[src/rtl/pc_seq_ctrl_pkg.sv]
// pc_seq_ctrl_pkg
// Shared definitions for the PC sequencer: the FSM state encoding, the
// default parameter values and a helper for sizing the table index.
package pc_seq_ctrl_pkg;

    // Default PC/address width, jump-table depth and retired-counter width.
    localparam int D_DEF  = 12;
    localparam int N_DEF  = 16;
    localparam int CW_DEF = 16;

    // Sequencer FSM states.
    typedef enum logic [1:0] {
        ST_IDLE = 2'd0,
        ST_RUN  = 2'd1,
        ST_DONE = 2'd2
    } state_e;

    // Width of a table index; a single-entry table still needs one bit.
    function automatic int idx_width(input int n);
        return (n > 1) ? $clog2(n) : 1;
    endfunction

endpackage

[src/rtl/pc_seq_ctrl_if.sv]
// pc_seq_ctrl_if
// Control/status bundle of the PC sequencer.
//   master : the controlling agent (drives start/stall/jump/halt and the
//            jump-table write port, observes pc/busy/done/miss/icount)
//   slave  : the sequencer itself
interface pc_seq_ctrl_if
    import pc_seq_ctrl_pkg::*;
#(
    parameter int D  = D_DEF,
    parameter int N  = N_DEF,
    parameter int CW = CW_DEF
) ();

    localparam int IW = idx_width(N);

    logic          start;
    logic [D-1:0]  start_pc;
    logic          stall;
    logic          jump;
    logic          halt;
    logic          tbl_we;
    logic [IW-1:0] tbl_idx;
    logic [D-1:0]  tbl_addr;
    logic [D-1:0]  tbl_off;
    logic [D-1:0]  pc;
    logic          busy;
    logic          done;
    logic          miss;
    logic [CW-1:0] icount;

    modport master (
        output start, start_pc, stall, jump, halt,
        output tbl_we, tbl_idx, tbl_addr, tbl_off,
        input  pc, busy, done, miss, icount
    );

    modport slave (
        input  start, start_pc, stall, jump, halt,
        input  tbl_we, tbl_idx, tbl_addr, tbl_off,
        output pc, busy, done, miss, icount
    );

endinterface

[src/rtl/pc_jump_lookup.sv]
// pc_jump_lookup
// Combinational jump-table search. An entry hits when it is valid and its
// address equals pc; the lowest-index hit supplies the offset.
//   pc        : current program counter
//   tbl_addr  : per-entry owning instruction address
//   tbl_off   : per-entry two's-complement offset
//   tbl_valid : per-entry valid bit
//   hit       : at least one entry matched
//   jump_pc   : pc + offset of the winning entry, modulo 2^D
module pc_jump_lookup
    import pc_seq_ctrl_pkg::*;
#(
    parameter int D = D_DEF,
    parameter int N = N_DEF
) (
    input  logic [D-1:0] pc,
    input  logic [D-1:0] tbl_addr [N],
    input  logic [D-1:0] tbl_off  [N],
    input  logic [N-1:0] tbl_valid,
    output logic         hit,
    output logic [D-1:0] jump_pc
);

    logic [N-1:0] match_s;
    logic [D-1:0] sel_off_s;

    // Per-entry match, then a priority pick: scanning from the top index
    // down lets the lowest matching index overwrite everything above it.
    always_comb begin
        match_s   = {N{1'b0}};
        sel_off_s = {D{1'b0}};
        for (int i = 0; i < N; i++) begin
            match_s[i] = tbl_valid[i] && (tbl_addr[i] == pc);
        end
        for (int i = N - 1; i >= 0; i--) begin
            sel_off_s = match_s[i] ? tbl_off[i] : sel_off_s;
        end
        hit     = |match_s;
        // Unsigned D-bit add performs the two's-complement wrap.
        jump_pc = pc + sel_off_s;
    end

endmodule

[src/rtl/pc_seq_ctrl.sv]
// pc_seq_ctrl
// Program-counter sequencer with a flop-based jump table.
//   clk   : clock, rising edge
//   reset : asynchronous, active-high
//   bus   : pc_seq_ctrl_if.slave
//           start/start_pc - begin execution at start_pc (level)
//           stall          - freeze pc and counter this cycle
//           jump/halt      - current instruction is a taken jump / the last
//           tbl_*          - jump-table write port (ignored while running)
//           pc/busy/done   - program counter and FSM status
//           miss           - sticky: a jump found no table entry
//           icount         - saturating retired-instruction count
module pc_seq_ctrl
    import pc_seq_ctrl_pkg::*;
#(
    parameter int D  = D_DEF,
    parameter int N  = N_DEF,
    parameter int CW = CW_DEF
) (
    input  logic          clk,
    input  logic          reset,
    pc_seq_ctrl_if.slave  bus
);

    localparam int IW = idx_width(N);

    // Saturating increment of the retired-instruction counter.
    function automatic logic [CW-1:0] sat_inc(input logic [CW-1:0] v);
        return (v == {CW{1'b1}}) ? v : (v + CW'(1));
    endfunction

    state_e        state_q, state_d;
    logic [D-1:0]  pc_q, pc_d;
    logic [CW-1:0] icount_q, icount_d;
    logic          miss_q, miss_d;
    logic          busy_q, done_q;

    logic [D-1:0]  tbl_addr_q [N];
    logic [D-1:0]  tbl_addr_d [N];
    logic [D-1:0]  tbl_off_q  [N];
    logic [D-1:0]  tbl_off_d  [N];
    logic [N-1:0]  tbl_valid_q, tbl_valid_d;

    logic          tbl_wr_s;
    logic          hit_s;
    logic [D-1:0]  jump_pc_s;

    pc_jump_lookup #(
        .D (D),
        .N (N)
    ) u_lookup (
        .pc        (pc_q),
        .tbl_addr  (tbl_addr_q),
        .tbl_off   (tbl_off_q),
        .tbl_valid (tbl_valid_q),
        .hit       (hit_s),
        .jump_pc   (jump_pc_s)
    );

    // Next-state logic for the FSM, pc, counter and sticky miss flag.
    always_comb begin
        state_d  = state_q;
        pc_d     = pc_q;
        icount_d = icount_q;
        miss_d   = miss_q;
        case (state_q)
            ST_IDLE: begin
                if (bus.start) begin
                    state_d  = ST_RUN;
                    pc_d     = bus.start_pc;
                    icount_d = {CW{1'b0}};
                    miss_d   = 1'b0;
                end else begin
                    state_d  = ST_IDLE;
                end
            end
            ST_RUN: begin
                // Priority: stall, then halt, then jump, then sequential.
                if (bus.stall) begin
                    state_d = ST_RUN;
                end else if (bus.halt) begin
                    state_d  = ST_DONE;
                    icount_d = sat_inc(icount_q);
                end else if (bus.jump) begin
                    if (hit_s) begin
                        pc_d     = jump_pc_s;
                        icount_d = sat_inc(icount_q);
                    end else begin
                        // Unmapped jump: stop without retiring it.
                        miss_d  = 1'b1;
                        state_d = ST_DONE;
                    end
                end else begin
                    pc_d     = pc_q + D'(1);
                    icount_d = sat_inc(icount_q);
                end
            end
            ST_DONE: begin
                if (!bus.start) begin
                    state_d = ST_IDLE;
                end else begin
                    state_d = ST_DONE;
                end
            end
            default: begin
                state_d = ST_IDLE;
            end
        endcase
    end

    // Jump-table write port; writes are locked out while running. A write
    // coinciding with IDLE->RUN is accepted since state_q is still IDLE.
    always_comb begin
        tbl_wr_s = bus.tbl_we && (state_q != ST_RUN);
        for (int i = 0; i < N; i++) begin
            if (tbl_wr_s && (bus.tbl_idx == IW'(i))) begin
                tbl_addr_d[i]  = bus.tbl_addr;
                tbl_off_d[i]   = bus.tbl_off;
                tbl_valid_d[i] = 1'b1;
            end else begin
                tbl_addr_d[i]  = tbl_addr_q[i];
                tbl_off_d[i]   = tbl_off_q[i];
                tbl_valid_d[i] = tbl_valid_q[i];
            end
        end
    end

    // State, datapath, table and registered status outputs.
    always_ff @(posedge clk or posedge reset) begin
        if (reset) begin
            state_q     <= ST_IDLE;
            pc_q        <= {D{1'b0}};
            icount_q    <= {CW{1'b0}};
            miss_q      <= 1'b0;
            busy_q      <= 1'b0;
            done_q      <= 1'b0;
            tbl_valid_q <= {N{1'b0}};
            for (int i = 0; i < N; i++) begin
                tbl_addr_q[i] <= {D{1'b0}};
                tbl_off_q[i]  <= {D{1'b0}};
            end
        end else begin
            state_q     <= state_d;
            pc_q        <= pc_d;
            icount_q    <= icount_d;
            miss_q      <= miss_d;
            busy_q      <= (state_d == ST_RUN);
            done_q      <= (state_d == ST_DONE);
            tbl_valid_q <= tbl_valid_d;
            for (int i = 0; i < N; i++) begin
                tbl_addr_q[i] <= tbl_addr_d[i];
                tbl_off_q[i]  <= tbl_off_d[i];
            end
        end
    end

    assign bus.pc     = pc_q;
    assign bus.busy   = busy_q;
    assign bus.done   = done_q;
    assign bus.miss   = miss_q;
    assign bus.icount = icount_q;

endmodule
[src/flat_wrapper.sv]
// flat-port wrapper written by rule: the top's interface ports become plain ports
module pc_seq_ctrl_flat import pc_seq_ctrl_pkg::*;
#(
    parameter int D  = D_DEF,
    parameter int N  = N_DEF,
    parameter int CW = CW_DEF
)
  (clk, reset, bus_start, bus_start_pc, bus_stall, bus_jump, bus_halt, bus_tbl_we, bus_tbl_idx, bus_tbl_addr, bus_tbl_off, bus_pc, bus_busy, bus_done, bus_miss, bus_icount);
  pc_seq_ctrl_if #(.D(D), .N(N), .CW(CW)) bus_i ();
  input  logic clk;
  input  logic reset;
  input wire logic [$bits(bus_i.start)-1:0] bus_start;
  input wire logic [$bits(bus_i.start_pc)-1:0] bus_start_pc;
  input wire logic [$bits(bus_i.stall)-1:0] bus_stall;
  input wire logic [$bits(bus_i.jump)-1:0] bus_jump;
  input wire logic [$bits(bus_i.halt)-1:0] bus_halt;
  input wire logic [$bits(bus_i.tbl_we)-1:0] bus_tbl_we;
  input wire logic [$bits(bus_i.tbl_idx)-1:0] bus_tbl_idx;
  input wire logic [$bits(bus_i.tbl_addr)-1:0] bus_tbl_addr;
  input wire logic [$bits(bus_i.tbl_off)-1:0] bus_tbl_off;
  output wire logic [$bits(bus_i.pc)-1:0] bus_pc;
  output wire logic [$bits(bus_i.busy)-1:0] bus_busy;
  output wire logic [$bits(bus_i.done)-1:0] bus_done;
  output wire logic [$bits(bus_i.miss)-1:0] bus_miss;
  output wire logic [$bits(bus_i.icount)-1:0] bus_icount;
  assign bus_i.start = bus_start;
  assign bus_i.start_pc = bus_start_pc;
  assign bus_i.stall = bus_stall;
  assign bus_i.jump = bus_jump;
  assign bus_i.halt = bus_halt;
  assign bus_i.tbl_we = bus_tbl_we;
  assign bus_i.tbl_idx = bus_tbl_idx;
  assign bus_i.tbl_addr = bus_tbl_addr;
  assign bus_i.tbl_off = bus_tbl_off;
  assign bus_pc = bus_i.pc;
  assign bus_busy = bus_i.busy;
  assign bus_done = bus_i.done;
  assign bus_miss = bus_i.miss;
  assign bus_icount = bus_i.icount;
  pc_seq_ctrl #(.D(D), .N(N), .CW(CW)) u_core (.clk(clk), .reset(reset), .bus(bus_i));
endmodule
[config.mk]
export PLATFORM = ihp-sg13g2
export DESIGN_NAME = pc_seq_ctrl_flat
export DESIGN_NICKNAME = d
export VERILOG_FILES = /design/src/rtl/pc_seq_ctrl_pkg.sv /design/src/rtl/pc_seq_ctrl_if.sv /design/src/rtl/pc_jump_lookup.sv /design/src/rtl/pc_seq_ctrl.sv /design/src/flat_wrapper.sv
export SDC_FILE = /design/constraint.sdc
export NUM_CORES = 1
export LEC_CHECK = 0
export BUFFER_PORTS_ARGS = -buffer_cell sg13g2_buf_2
export CORE_MARGIN = 20
export CORE_UTILIZATION = 44
export CTS_BUF_LIST = sg13g2_buf_16
export DETAILED_ROUTE_END_ITERATION = 8
export PLACE_DENSITY = 0.59
export RECOVER_POWER = 25
export SLEW_MARGIN = 20
export SYNTH_ARGS = -nofsm -noshare
export SYNTH_HDL_FRONTEND = slang
export SYNTH_HIERARCHICAL = 1
export SYNTH_SLANG_ARGS = --single-unit
[constraint.sdc]
create_clock -name clk -period 11.3 [get_ports clk]
set_clock_uncertainty 0.2 [all_clocks]
set_input_delay 2.26 -clock clk [delete_from_list [all_inputs] [get_ports clk]]
set_output_delay 2.26 -clock clk [all_outputs]
set_load 0.01 [all_outputs]
[ihp-sg13g2_excerpts/config.mk]
# Some lines of ihp-sg13g2/config.mk
# A value set with ?= is a default, which the design's own settings replace.
export DONT_USE_CELLS += \
sg13g2_lgcp_1 \
sg13g2_sighold \
sg13g2_slgcp_1 \
sg13g2_dfrbp_2
export IO_PLACER_V ?= Metal2
export IO_PLACER_H ?= Metal3
export MIN_ROUTING_LAYER    ?= Metal2
export MAX_ROUTING_LAYER    ?= Metal5
[ihp-sg13g2_excerpts/tech.lef]
# Some lines of ihp-sg13g2/lef/sg13g2_tech.lef
LAYER Metal2
  TYPE ROUTING ;
  DIRECTION VERTICAL ;
  PITCH 0.48 ;
  WIDTH 0.20 ;
END Metal2
LAYER Metal3
  TYPE ROUTING ;
  DIRECTION HORIZONTAL ;
  PITCH 0.42 ;
  WIDTH 0.20 ;
END Metal3
LAYER Metal4
  TYPE ROUTING ;
  DIRECTION VERTICAL ;
  PITCH 0.48 ;
  WIDTH 0.20 ;
END Metal4
LAYER Metal5
  TYPE ROUTING ;
  DIRECTION HORIZONTAL ;
  PITCH 0.42 ;
  WIDTH 0.20 ;
END Metal5
# Some lines of ihp-sg13g2/lef/sg13g2_stdcell.lef
SITE CoreSite
  CLASS CORE ;
  SIZE 0.48 BY 3.78 ;
END CoreSite
[ihp-sg13g2_excerpts/setRC.tcl]
# Some lines of ihp-sg13g2/setRC.tcl
# kohm/um and pF/um, for estimates until the routed wires are extracted.
set_layer_rc -layer Metal2 -resistance 2.53519E-03 -capacitance 1.69121E-04
set_layer_rc -layer Metal3 -resistance 1.54329E-03 -capacitance 1.82832E-04
set_layer_rc -layer Metal4 -resistance 6.31424E-04 -capacitance 1.66454E-04
set_layer_rc -layer Metal5 -resistance 6.84051E-04 -capacitance 8.57431E-05
set_wire_rc -signal -resistance 2.07259E-03 -capacitance 1.73072E-04
set_wire_rc -clock -resistance 2.48603E-03 -capacitance 1.44812E-04
[ihp-sg13g2_excerpts/cells.lib]
/* Parts of the Liberty data used for synthesis and timing (excerpt, values as in the source).
   Cells: for some kinds of gate, the type with the most instances after synthesis (run 1). Some
   cells of the worst setup path after layout (run 1) are included. Delay tables are given for some
   arcs of that path, cut to the rows and columns near its slews and loads. Where several tables fit
   an arc's edges, the slowest sets its delay; tables that set no delay on this path are left out.
   Everything else is left out. */
/* ihp-sg13g2/lib/sg13g2_stdcell_typ_1p20V_25C.lib */
library (sg13g2_stdcell_typ_1p20V_25C) {
  delay_model : table_lookup;
  capacitive_load_unit (1,pf);
  leakage_power_unit : "1pW";
  time_unit : "1ns";
  voltage_unit : "1V";
  nom_temperature : 25;
  nom_voltage : 1.2;
  operating_conditions (sg13g2_stdcell_typ_1p20V_25C) {
    process : 1;
    temperature : 25;
    voltage : 1.2;
  }
  lu_table_template (TIMING_DELAY_7x7ds1) {
    variable_1 : input_net_transition;
    variable_2 : total_output_net_capacitance;
  }
  cell (sg13g2_a21oi_1) {
    area : 9.072;
    pin (Y) {
      direction : "output";
      function : "!((A1*A2)+B1)";
      max_capacitance : 0.3;
      timing () {
        related_pin : "A2";
        timing_sense : negative_unate;
        timing_type : combinational;
        cell_fall (TIMING_DELAY_7x7ds1) {
          index_1 ("0.0966, 0.174, 0.3294");
          index_2 ("0.001, 0.0234, 0.039");
          values ( \
            "0.0725252, 0.175583, 0.240124", \
            "0.0914559, 0.207923, 0.275062", \
            "0.117786, 0.261257, 0.336195" \
          );
        }
      }
    }
    pin (A1) {
      direction : "input";
      capacitance : 0.00301392;
      rise_capacitance : 0.00298592;
      fall_capacitance : 0.00304192;
    }
    pin (A2) {
      direction : "input";
      capacitance : 0.00304949;
      rise_capacitance : 0.00309582;
      fall_capacitance : 0.00300316;
    }
    pin (B1) {
      direction : "input";
      capacitance : 0.00287829;
      rise_capacitance : 0.0029488;
      fall_capacitance : 0.00280779;
    }
  }
  cell (sg13g2_dfrbpq_1) {
    area : 48.9888;
    cell_leakage_power : 510.516;
    pin (Q) {
      direction : "output";
      function : "IQ";
      max_capacitance : 0.3;
    }
    pin (CLK) {
      direction : "input";
      capacitance : 0.00276968;
      rise_capacitance : 0.00296935;
      fall_capacitance : 0.00253673;
    }
    pin (D) {
      direction : "input";
      capacitance : 0.00141962;
      rise_capacitance : 0.00140953;
      fall_capacitance : 0.00142972;
    }
    pin (RESET_B) {
      direction : "input";
      capacitance : 0.00508666;
      rise_capacitance : 0.00509659;
      fall_capacitance : 0.00507838;
    }
    ff (IQ,IQN) {
      clear : "RESET_B'";
      clocked_on : "CLK";
      next_state : "D";
    }
  }
  cell (sg13g2_mux2_1) {
    area : 18.144;
    cell_leakage_power : 246.339;
    pin (X) {
      direction : "output";
      function : "(!S*A0)+(S*A1)";
      max_capacitance : 0.3;
    }
    pin (A0) {
      direction : "input";
      capacitance : 0.00278055;
      rise_capacitance : 0.00282301;
      fall_capacitance : 0.00273808;
    }
    pin (A1) {
      direction : "input";
      capacitance : 0.00288461;
      rise_capacitance : 0.0029269;
      fall_capacitance : 0.00284232;
    }
    pin (S) {
      direction : "input";
      capacitance : 0.00505031;
      rise_capacitance : 0.00509659;
      fall_capacitance : 0.00500403;
    }
  }
  cell (sg13g2_nand3_1) {
    area : 9.072;
    pin (Y) {
      direction : "output";
      function : "!(A*B*C)";
      max_capacitance : 0.3;
      timing () {
        related_pin : "C";
        timing_sense : negative_unate;
        timing_type : combinational;
        cell_fall (TIMING_DELAY_7x7ds1) {
          index_1 ("0.0966, 0.174");
          index_2 ("0.001, 0.0234");
          values ( \
            "0.0828929, 0.223763", \
            "0.099889, 0.250183" \
          );
        }
      }
    }
    pin (A) {
      direction : "input";
      capacitance : 0.00287977;
      rise_capacitance : 0.00291574;
      fall_capacitance : 0.0028438;
    }
    pin (B) {
      direction : "input";
      capacitance : 0.00300949;
      rise_capacitance : 0.00311491;
      fall_capacitance : 0.00290407;
    }
    pin (C) {
      direction : "input";
      capacitance : 0.00297917;
      rise_capacitance : 0.00310025;
      fall_capacitance : 0.00285809;
    }
  }
  cell (sg13g2_o21ai_1) {
    area : 9.072;
    pin (Y) {
      direction : "output";
      function : "!((A1+A2)*B1)";
      max_capacitance : 0.3;
      timing () {
        related_pin : "B1";
        timing_sense : negative_unate;
        timing_type : combinational;
        when : "(!A1 * A2)";
        cell_rise (TIMING_DELAY_7x7ds1) {
          index_1 ("0.0186, 0.0966");
          index_2 ("0.001, 0.0234");
          values ( \
            "0.0262113, 0.103863", \
            "0.049992, 0.147256" \
          );
        }
      }
    }
    pin (A1) {
      direction : "input";
      capacitance : 0.00337155;
      rise_capacitance : 0.00346418;
      fall_capacitance : 0.00327892;
    }
    pin (A2) {
      direction : "input";
      capacitance : 0.0033406;
      rise_capacitance : 0.00352754;
      fall_capacitance : 0.00315366;
    }
    pin (B1) {
      direction : "input";
      capacitance : 0.00320963;
      rise_capacitance : 0.00329962;
      fall_capacitance : 0.00311964;
    }
  }
  cell (sg13g2_xnor2_1) {
    area : 14.5152;
    cell_leakage_power : 194.767;
    pin (Y) {
      direction : "output";
      function : "!(A^B)";
      max_capacitance : 0.3;
    }
    pin (A) {
      direction : "input";
      capacitance : 0.00562179;
      rise_capacitance : 0.00565498;
      fall_capacitance : 0.0055886;
    }
    pin (B) {
      direction : "input";
      capacitance : 0.00508831;
      rise_capacitance : 0.00510961;
      fall_capacitance : 0.00506701;
    }
  }
  cell (sg13g2_xor2_1) {
    area : 14.5152;
    pin (X) {
      direction : "output";
      function : "(A^B)";
      max_capacitance : 0.3;
      timing () {
        related_pin : "A";
        timing_sense : positive_unate;
        timing_type : combinational;
        when : "!B";
        cell_rise (TIMING_DELAY_7x7ds1) {
          index_1 ("0.174, 0.3294");
          index_2 ("0.001, 0.0234, 0.039");
          values ( \
            "0.133612, 0.266107, 0.356604", \
            "0.170334, 0.302101, 0.392365" \
          );
        }
      }
    }
    pin (A) {
      direction : "input";
      capacitance : 0.00574527;
      rise_capacitance : 0.00581365;
      fall_capacitance : 0.00567688;
    }
    pin (B) {
      direction : "input";
      capacitance : 0.00513561;
      rise_capacitance : 0.00521677;
      fall_capacitance : 0.00505445;
    }
  }
}
=== Cells and area after synthesis (run 1), for the excerpt's cell types ===
{| class="wikitable"
|+ Cells by type
! cell type !! count !! area of all instances (µm²)
|-
| dfrbpq_1 || 431 || 21114.2
|-
| mux2_1 || 403 || 7312.0
|-
| xnor2_1 || 150 || 2177.3
|-
| a21oi_1 || 111 || 1007.0
|-
| o21ai_1 || 98 || 889.1
|-
| xor2_1 || 66 || 958.0
|-
| nand3_1 || 54 || 489.9
|-
| other types (28) || 854 || 8623.1
|-
| total || 2167 || 42570.5
|}

=== Worst setup path after layout (run 1), arc by arc ===
Loads are pin plus wire capacitance. Wire resistance can move a delay away from a plain table lookup.

* Path type: reg-to-reg
* Clock arrival at the launching flip-flop: 0.2994 ns

{| class="wikitable"
|+ Arc by arc
! cell type !! arc !! transitions !! input wire delay (ns) !! input slew (ns) !! fanout !! output load (pF) !! arc delay (ns) !! output arrival (ns)
|-
| dfrbpq_1 || CLK->Q || rise->rise || 0.0000 || 0.0251 || 5 || 0.0267 || 0.2339 || 0.5333
|-
| buf_1 || A->X || rise->rise || 0.0001 || 0.1142 || 7 || 0.1076 || 0.3834 || 0.9168
|-
| buf_1 || A->X || rise->rise || 0.0108 || 0.4388 || 8 || 0.0863 || 0.3926 || 1.3202
|-
| buf_1 || A->X || rise->rise || 0.0005 || 0.3542 || 8 || 0.0744 || 0.3460 || 1.6666
|-
| xor2_1 || A->X || rise->rise || 0.0004 || 0.3068 || 2 || 0.0084 || 0.2088 || 1.8758
|-
| nor3_1 || A->Y || rise->fall || 0.0000 || 0.1199 || 2 || 0.0078 || 0.0863 || 1.9621
|-
| and4_1 || A->X || fall->fall || 0.0001 || 0.0570 || 7 || 0.0393 || 0.1737 || 2.1358
|-
| buf_1 || A->X || fall->fall || 0.0012 || 0.1289 || 8 || 0.0377 || 0.1827 || 2.3197
|-
| nor3_1 || B->Y || fall->rise || 0.0006 || 0.1226 || 6 || 0.0421 || 0.4715 || 2.7919
|-
| o21ai_1 || B1->Y || rise->fall || 0.0004 || 0.5469 || 1 || 0.0094 || 0.1694 || 2.9617
|-
| o21ai_1 || A2->Y || fall->rise || 0.0001 || 0.1425 || 1 || 0.0157 || 0.2131 || 3.1749
|-
| a21oi_1 || A2->Y || rise->fall || 0.0004 || 0.1933 || 3 || 0.0214 || 0.2036 || 3.3788
|-
| [... 2 more ...] || n/a || n/a || n/a || n/a || n/a || n/a || n/a || n/a
|-
| nor3_2 || B->Y || rise->fall || 0.0002 || 0.2457 || 3 || 0.0144 || 0.1094 || 3.8974
|-
| o21ai_1 || A1->Y || fall->rise || 0.0002 || 0.0725 || 2 || 0.0096 || 0.1474 || 4.0449
|-
| a21oi_1 || A2->Y || rise->fall || 0.0001 || 0.1285 || 2 || 0.0098 || 0.1228 || 4.1679
|-
| nor3_2 || C->Y || fall->rise || 0.0001 || 0.0874 || 3 || 0.0142 || 0.1278 || 4.2958
|-
| nor2_2 || A->Y || rise->fall || 0.0001 || 0.1276 || 4 || 0.0198 || 0.0952 || 4.3911
|-
| o21ai_1 || A2->Y || fall->rise || 0.0003 || 0.0632 || 2 || 0.0071 || 0.1190 || 4.5104
|-
| nand3_1 || C->Y || rise->fall || 0.0000 || 0.1067 || 1 || 0.0055 || 0.1137 || 4.6242
|-
| a22oi_1 || A1->Y || fall->rise || 0.0001 || 0.1109 || 1 || 0.0070 || 0.1223 || 4.7465
|-
| o21ai_1 || A2->Y || rise->fall || 0.0001 || 0.1000 || 1 || 0.0041 || 0.0777 || 4.8244
|-
| o21ai_1 || B1->Y || fall->rise || 0.0000 || 0.0626 || 1 || 0.0045 || 0.0535 || 4.8779
|-
| o21ai_1 || B1->Y || rise->fall || 0.0000 || 0.0886 || 1 || 0.0058 || 0.0732 || 4.9512
|-
| a22oi_1 || B1->Y || fall->rise || 0.0001 || 0.0620 || 1 || 0.0023 || 0.0818 || 5.0331
|}

* Arrival time: 5.0331 ns
* Required time: 11.2714 ns
* Slack: 6.2383 ns

==> results of run 1 <==
## power groups by stage
stage	Sequential, µW	Combinational [µW]	Clock [µW]
after global placement	3260	1270	0
after CTS	3260	1290	1300
after detailed placement	3270	1290	0
after global routing	3310	1410	1350
final	3260	1300	1300
after floorplan	3240	1060	0
## area by class of cell
| cell class | count | area [µm²] |
|---|---|---|
| Clock buffer | 65 | 2950 |
| Clock inverter | 1 | 5.44 |
| Fill cell | 5266 | 49400 |
| Inverter | 68 | 370 |
| Multi-Input combinational cell | 1470 | 18700 |
| Sequential cell | 431 | 21100 |
| Timing Repair Buffer | 329 | 2470 |
## cells by family (layout without fill, tap and decap cells)
family | after synthesis | after routing | share of synthesized area
AND/OR/NAND/NOR | 560 | 560 | 0.125
XOR/XNOR | 216 | 216 | 0.0736
AO/OA/AOI/OAI | 291 | 291 | 0.0696
flip-flops | 431 | 431 | 0.496
buffers and inverters | 266 | 463 | 0.0637
multiplexers | 403 | 403 | 0.172
## sequential cells by signal, indices dropped and copies added (netlist names)
| register | cells |
|---|---|
| u_core/tbl_addr_q | 192 |
| u_core/tbl_off_q | 192 |
| u_core/bus.icount | 16 |
| u_core/tbl_valid_q | 16 |
| u_core/bus.pc | 12 |
| u_core/bus.done | 1 |
| u_core/bus.miss | 1 |
| u_core/state_q | 1 |
## per-layer routing
| metal | routed length, µm | global-route usage | up-vias |
|---|---|---|---|
| Metal3 | 44100 | 0.169 | 332 |
| Metal1 | - | - | 8286 |
| Metal2 | 43800 | 0.208 | 8116 |
| Metal4 | 2220 | 0.00233 | 2 |
| Metal5 | 3 | 0 | - |
## cell usage in the layout (no fill, tap or decap), types with 33 or more instances in the layout
| cell | synthesis | final |
|---|---|---|
| a221oi_1 | 33 | 33 |
| nor2b_1 | 38 | 38 |
| inv_1 | 68 | 69 |
| buf_2 | 31 | 48 |
| nand2b_1 | 48 | 48 |
| nor2_1 | 86 | 86 |
| or2_1 | 34 | 34 |
| nand2_1 | 82 | 82 |
| buf_16 | 0 | 65 |
| buf_1 | 105 | 281 |
| nor4_1 | 38 | 38 |
| xor2_1 | 66 | 66 |
| nand4_1 | 49 | 49 |
| nor3_1 | 37 | 37 |
| mux2_1 | 403 | 403 |
| dfrbpq_1 | 431 | 431 |
| a21oi_1 | 111 | 111 |
| o21ai_1 | 98 | 98 |
| nand3_1 | 54 | 54 |
| xnor2_1 | 150 | 150 |
## worst max-delay path: stages (launching register included)
cell	delay (ns)
dfrbpq_1	0.23
buf_1	0.38
buf_1	0.39
buf_1	0.35
xor2_1	0.21
nor3_1	0.09
and4_1	0.17
buf_1	0.18
nor3_1	0.47
o21ai_1	0.17
o21ai_1	0.21
a21oi_1	0.20
or2_1	0.16
a221oi_1	0.25
nor3_2	0.11
o21ai_1	0.15
a21oi_1	0.12
nor3_2	0.13
nor2_2	0.10
o21ai_1	0.12
nand3_1	0.11
a22oi_1	0.12
o21ai_1	0.08
o21ai_1	0.05
o21ai_1	0.07
a22oi_1	0.08
## metrics by stage
step	total power, µW	worst slack [ns]
global placement	4530	6.24
floorplan	4300	1.39
CTS	5850	6.19
global route	6080	5.71
detailed placement	4560	6.21
finish	5850	6.24
## worst paths after layout
kind,from,to,slack [ns],depth (start not counted)
min in group asynchronous,reset,u_core/tbl_addr_q[163]$_DFFE_PP0P_,2.33,3
max in group asynchronous,reset,u_core/tbl_off_q[19]$_DFFE_PP0P_,6.82,10
hold / removal,u_core/tbl_valid_q[2]$_DFFE_PP0P_,u_core/tbl_valid_q[2]$_DFFE_PP0P_,0.09,1
hold reg to reg,u_core/tbl_valid_q[2]$_DFFE_PP0P_,u_core/tbl_valid_q[2]$_DFFE_PP0P_,0.09,1
setup / recovery,u_core/bus.pc[8]$_DFFE_PP0P_,u_core/bus.pc[11]$_DFFE_PP0P_,6.24,25
setup reg to reg,u_core/bus.pc[8]$_DFFE_PP0P_,u_core/bus.pc[11]$_DFFE_PP0P_,6.24,25
==> out/qor.yml, run 1 <==
rsz0062_at_grt: "no"
leakagePower_uw: 3.39
drt-initial-drc-count: 807
drive_gt1_frac: 0.0567
h-tree-depth: 3
report.final.slew_viol_count: 0
die_h_um: 351
root_buffer: "buf_16"
grt_max_degree: 9
cts_buffer_depth: 3
synth_warnings: 5
cp-start-kind: "register"
setup_viol: 0
p_int_uw: 4450
synthesis.nets: 2214
post-cts-setup-buffers: 0
grt_use_total: 0.0941
finalInstanceArea_mm2: 0.0457
required_ns: 11.27
cts_tree: "built"
die_area_mm2: 0.123
postPlaceCellArea_mm2: 0.0428
areaGrowthSynthToFinish_pct: 7.25
swShare: 0.240
hold_buffers: 0
overflow: 0
fmaxAchievable_ghz: 0.198
antenna_cells: 0
powerDensity_mw_per_mm2: 128
gp_congestion: 0.487
worstMarginPinSlew_ns: 0.992
initial_utilization: 0.448
ys_seq_area_frac: 0.496
tns_ns: 0
rows: 81
yosysTopAreaCell: "dfrbpq_1"
synth_flop_cell: "dfrbpq_1"
hold_class: "reg2reg"
hold_viol: 0
ys_top_cells_by_area: "dfrbpq_1, mux2_1, xnor2_1"
synth_cell_types: 35
coreArea_mm2: 0.0951
drt_wl_total_um: 90100
finalCritPeriodShare: 0.448
io_pins: 78
relSlewSlack: 0.604
io_buffer_count: 77
final_util: 0.480
finalCriticalPeriod_ns: 5.06
place.detailed.hpwl_um: 69000
p_comb_frac: 0.221
cts_num_sinks: 431
drv_fanout: 0
fin_nets: 2410
avgSynthCellArea_um2: 19.6
syn_inst: 2167
fp.dieW_um: 351
cts_buffers: 63
drtPass1Iterations: 4
nWellTaps: 0
ys_seq_elements: 431
power.switching_uw: 1400
via_count: 16700
crit_fanout: 8
viasPerCell: 7.08
yosysTopAreaCellShare: 0.496
clock_latency_ns: 0.30
crit_type: "reg2reg"
fin_cells: 2364
antenna_found_initial: 0
finalHoldWorstSlack_ns: 0.0863
clkPwrFrac: 0.222
peakVddDrop_v: 0.00214
grt_pass1_wl_um: 134000
drv_cap: 0
drtAntennaViolNets: 0
drc: 0
ctsResizeCount: 0
endpoint_kind: "register"
status: "complete, no violations"
crit_arrival_ns: 5.03
grt_pass1_vias: 17700
synthTopCellsByCount: "dfrbpq_1, mux2_1, xnor2_1"
yosys.cell_count.top_type: "dfrbpq_1"
wire_per_inst_um: 38.1
synth.cell_area_mm2: 0.0426
seq_power_share: 0.557
path_clk_slew_ns: 0.03
numPlacedInstances: 2298
Power figures use the tool's default switching activity.
==> run 2: changes to the inputs <==
==> constraint.sdc (replaced) <==
create_clock -name clk -period 5.2 [get_ports clk]
set_clock_uncertainty 0.2 [all_clocks]
set_input_delay 1.04 -clock clk [delete_from_list [all_inputs] [get_ports clk]]
set_output_delay 1.04 -clock clk [all_outputs]
set_load 0.01 [all_outputs]
==> run 2 against run 1 <==
Effect of this change:
- first-iteration DRC count fell by 3.1%
- global-route usage grew 0.23 points
- final cell count rose by 0.38%
- setup slack lost 5.4 ns
- via count grew 1.1%
- sequential cell count unchanged
- combinational power is 120% higher
==> out/qor.yml, run 2 (synthesized netlist as in run 1, its figures left out) <==
status: "complete, no violations"
leakagePower_uw: 3.37
drtAntennaViolNets: 0
rows: 81
min_from: "u_core/tbl_valid_q[1]$_DFFE_PP0P_"
cp-start-kind: "register"
path_clk_slew_ns: 0.03
r2r_start: "u_core/bus.pc[10]$_DFFE_PP0P_"
io_buffer_count: 77
fin_nets: 2419
final.setup.worst_slack_ns: 0.792
report.final.slew_viol_count: 0
hold_viol: 0
cts_buffers: 63
multi_input_area_mm2: 0.0187
cts_buffer_depth: 3
initial_utilization: 0.448
grt_pass1_vias: 17800
die_h_um: 351
areaGrowthSynthToFinish_pct: 7.53
postPlaceCellArea_mm2: 0.0429
h-tree-depth: 3
place.detailed.hpwl_um: 71900
nWellTaps: 0
via_count: 16900
final_common_cell: "dfrbpq_1"
reg.largest.list: "u_core/tbl_addr_q (192), u_core/tbl_off_q (192)"
fp.dieW_um: 351
layout_common_cells: "dfrbpq_1, mux2_1, buf_1"
coreArea_mm2: 0.0951
fillers: 5329
ctsResizeCount: 0
finalCriticalPeriod_ns: 4.41
grt_pass1_wl_um: 137000
drt_wl_total_um: 92100
drv_cap: 0
post-place-ws_ns: 0.887
rsz0062_at_grt: "no"
setup_viol: 0
final_util: 0.481
crit_type: "reg2reg"
peakVddDrop_v: 0.00473
wire_per_inst_um: 38.8
die_area_mm2: 0.123
drv_fanout: 0
hold_class: "reg2reg"
crit_top_cell: "o21ai_1"
overflow: 0
grt_use_total: 0.0964
hold_buffers: 0
root_buffer: "buf_16"
grt_max_degree: 9
io_pins: 78
cts_tree: "built"
antenna_cells: 0
drt-initial-drc-count: 782
finalCritPeriodShare: 0.848
finalHoldWorstSlack_ns: 0.0902
fmaxAchievable_ghz: 0.227
cpMaxStageDelayCell: "dfrbpq_1"
powerDensity_mw_per_mm2: 279
ff_latch_area_mm2: 0.0211
gp_congestion: 0.501
cts_num_sinks: 431
drtPass1Iterations: 5
crit_fanout: 8
viasPerCell: 7.13
drc: 0
tns_ns: 0
antenna_found_initial: 0
crit_path_start: "u_core/bus.pc[10]$_DFFE_PP0P_"
worstMarginPinSlew_ns: 0.749
endpoint_kind: "register"
clock_latency_ns: 0.29
crit_arrival_ns: 4.37
relSlewSlack: 0.701
drive_gt1_frac: 0.0641
post-cts-setup-buffers: 0
slowest_delay_ns: 0.45
required_ns: 5.17
finalInstanceArea_mm2: 0.0458
[run 2: changes by cell type in the layout (fill, tap and decap cells not counted)]
cell,change
buf_2,+14
buf_4,+4
buf_1,-9
[run 2: final timing paths]
path | endpoint | cells past startpoint | slack (ns)
max reg2reg | u_core/bus.pc[11]$_DFFE_PP0P_ | 26 | 0.79
min | u_core/tbl_valid_q[1]$_DFFE_PP0P_ | 1 | 0.09
min in group asynchronous | u_core/tbl_addr_q[99]$_DFFE_PP0P_ | 2 | 1.03
max | u_core/bus.pc[11]$_DFFE_PP0P_ | 26 | 0.79
max in group asynchronous | u_core/tbl_off_q[82]$_DFFE_PP0P_ | 7 | 2.61
min reg2reg | u_core/tbl_valid_q[1]$_DFFE_PP0P_ | 1 | 0.09
[run 2: critical path: cells and delay by family (launching register included)]
kind,cells,cell delay [ns]
and+or+nand+nor,8,1.33
xor gates and xnor gates,1,0.09
muxes,2,0.24
buffers and inverters,4,0.83
AOI/OAI and AO/OA,11,1.11
DFF,1,0.45
[run 2: final cells by class]
type / count / share of cell area
Timing Repair Buffer: 338 / 0.0567
Clock inverter: 1 / 0.000119
Multi-Input combinational cell: 1470 / 0.409
Sequential cell: 431 / 0.461
Clock buffer: 65 / 0.0644
Inverter: 68 / 0.00809
[run 2: through the flow]
stage / std cells / power, µW
detailed placement: 2307 / 9970
global placement: 2307 / 9920
global route: 2373 / 13300
CTS: 2373 / 12800
floorplan: 2167 / 9270
finish: 2373 / 12800
[run 2: per-layer routing]
layer / vias up / track usage / wire [µm]
Metal2: 8193 / 0.219 / 45000
Metal5: - / 0 / 4
Metal4: 2 / 0.00316 / 2970
Metal3: 422 / 0.168 / 44100
Metal1: 8309 / - / -
[run 2: report_power, final]
group / internal (µW) / switching [µW] / total (µW)
Sequential: 6440 / 728 / 7170
Clock: 1820 / 979 / 2800
Combinational: 1430 / 1370 / 2800
==> run 3: changes to the inputs <==
==> constraint.sdc (replaced) <==
create_clock -name clk -period 4.4 [get_ports clk]
set_clock_uncertainty 0.2 [all_clocks]
set_input_delay 0.88 -clock clk [delete_from_list [all_inputs] [get_ports clk]]
set_output_delay 0.88 -clock clk [all_outputs]
set_load 0.01 [all_outputs]
==> run 3 against run 2 <==
Effect of this change:
- sequential power is 18% higher
- final cell count grew 1.2%
- sequential share of layout area down 0.36 points
- setup slack lost 0.53 ns
- sequential cell count is the same
- register-to-register slack lost 0.53 ns
- hold slack lost 0.0041 ns
- clock power grew 19%
- via count shrank 0.36%
- first-iteration DRC count is 6.9% higher
- wire length decreased by 0.16%
- critical path type unchanged
- critical endpoint unchanged
- largest cell class unchanged
==> out/qor.yml, run 3 (synthesized netlist as in run 1, its figures left out) <==
grt_pass1_wl_um: 136000
whs_path_depth: 1
drv_fanout: 0
finalInstanceArea_mm2: 0.0461
report.final.slew_viol_count: 0
drv_cap: 0
cts_num_sinks: 431
grt_use_total: 0.0959
drtPass1Iterations: 5
seq_power_share: 0.557
multi_input_area_mm2: 0.0187
tns_ns: 0
p_int_uw: 11500
cts_tree: "built"
cp-start-kind: "register"
fmaxAchievable_ghz: 0.241
cts_buffers: 63
cts_buffer_depth: 3
antenna_cells: 0
p_comb_frac: 0.224
nWellTaps: 0
timing.reg2reg.worst_path_depth: 24
initial_utilization: 0.448
io_pins: 78
worstMarginPinSlew_ns: 0.616
rsz0062_at_grt: "yes"
powerDensity_mw_per_mm2: 329
crit_arrival_ns: 4.11
finalCritPeriodShare: 0.941
peakVddDrop_v: 0.00558
rrSetupSlack_ns: 0.26
root_buffer: "buf_16"
status: "complete, no violations"
die_h_um: 351
drt_wl_total_um: 91900
h-tree-depth: 3
postPlaceCellArea_mm2: 0.0432
drtAntennaViolNets: 0
ff_latch_area_mm2: 0.0211
swShare: 0.241
layout_common_cells: "dfrbpq_1, mux2_1, buf_1"
wire_per_inst_um: 38.3
overflow: 0
r2r_start: "u_core/bus.pc[8]$_DFFE_PP0P_"
setup_viol: 0
io_buffer_count: 77
grt_pass1_vias: 17700
crit_path_start: "u_core/bus.pc[8]$_DFFE_PP0P_"
place.detailed.hpwl_um: 71100
required_ns: 4.37
path_clk_slew_ns: 0.03
reg.largest.list: "u_core/tbl_addr_q (192), u_core/tbl_off_q (192)"
power.switching_uw: 3650
clock_latency_ns: 0.30
clkPwrFrac: 0.219
endpoint_kind: "register"
antenna_found_initial: 0
coreArea_mm2: 0.0951
drt-initial-drc-count: 836
relSlewSlack: 0.754
drive_gt1_frac: 0.0800
die_area_mm2: 0.123
crit_type: "reg2reg"
crit_fanout: 8
hold_viol: 0
via_count: 16900
rows: 81
min_from: "u_core/tbl_valid_q[0]$_DFFE_PP0P_"
gp_congestion: 0.487
grt_max_degree: 9
leakagePower_uw: 3.36
hold_buffers: 0
finalCriticalPeriod_ns: 4.14
hold_class: "reg2reg"
fin_nets: 2447
areaGrowthSynthToFinish_pct: 8.37
drc: 0
fillers: 5305
fp.dieW_um: 351
final_common_cell: "dfrbpq_1"
viasPerCell: 7.02
[run 3: cell types whose count changed in the layout (fill, tap and decap cells not counted), sizes merged]
| cell | before | now |
|---|---|---|
| buf | 403 | 431 |
[run 3: final cells by class]
| class | instances | share of cell area |
|---|---|---|
| multi-input cells | 1470 | 0.406 |
| clock buffers | 65 | 0.0639 |
| flip-flops and latches | 431 | 0.458 |
| repair buffers | 366 | 0.0640 |
| inverters | 68 | 0.00802 |
| clock inverters | 1 | 0.000118 |
[run 3: power by group through the flow]
stage / registers (µW) / logic (µW) / clock network, µW
after detailed placement: 8470 / 3360 / 0
final: 8440 / 3400 / 3320
after global routing: 8570 / 3690 / 3470
after CTS: 8440 / 3380 / 3330
after global placement: 8450 / 3310 / 0
after floorplan: 8180 / 2720 / 0
[run 3: path summary, 6_finish.rpt]
path | to
hold reg to reg | u_core/tbl_valid_q[0]$_DFFE_PP0P_
setup reg to reg | u_core/bus.pc[11]$_DFFE_PP0P_
max in group asynchronous | u_core/tbl_off_q[81]$_DFFE_PP0P_
min in group asynchronous | u_core/tbl_valid_q[1]$_DFFE_PP0P_
hold / removal | u_core/tbl_valid_q[0]$_DFFE_PP0P_
setup / recovery | u_core/bus.pc[11]$_DFFE_PP0P_
[run 3: metrics by stage]
step           hold slack (ns)  power, µW  setup WS (ns)  std cells  utilization
2_1_floorplan           0.0630      10900           1.14       2167            -
3_3_place_gp            0.0751      11800          0.359       2334        0.454
3_5_place_dp            0.0780      11800          0.325       2334        0.454
4_1_cts                 0.0870      15100          0.308       2400        0.485
5_1_grt                  0.104      15700       -0.00441       2401        0.485
6_report                0.0860      15200          0.258       2401        0.485
[run 3: worst max-delay path, stage by stage, from the launching register on]
cell and delay, ns:
dfrbpq_1 0.38, buf_8 0.19, buf_2 0.14, xor2_1 0.11, nor4_1 0.27, nand4_1 0.48
nor3_1 0.22, nor4_1 0.11, a221oi_1 0.17, o21ai_1 0.08, nand4_1 0.07, nand2_2 0.08
a221oi_1 0.26, nor3_2 0.11, o21ai_1 0.15, a21oi_1 0.12, nor3_2 0.13, nor2_2 0.10
o21ai_1 0.13, nand3_1 0.11, a22oi_1 0.11, o21ai_1 0.08, o21ai_1 0.05, o21ai_1 0.06
a22oi_1 0.08
[run 3: metal layers]
layer   vias up  track usage  wire length (µm)
Metal5        -            0                43
Metal4        6     0.000926              2370
Metal3      338        0.168             44100
Metal2     8162        0.219             45500
Metal1     8359            -                 -
[run 3: what timing repair did]
action                                  in CTS  in global routing
setup buffers                                0                  1
endpoints found under the setup margin       0                  3
gates resized for setup                      0                  1
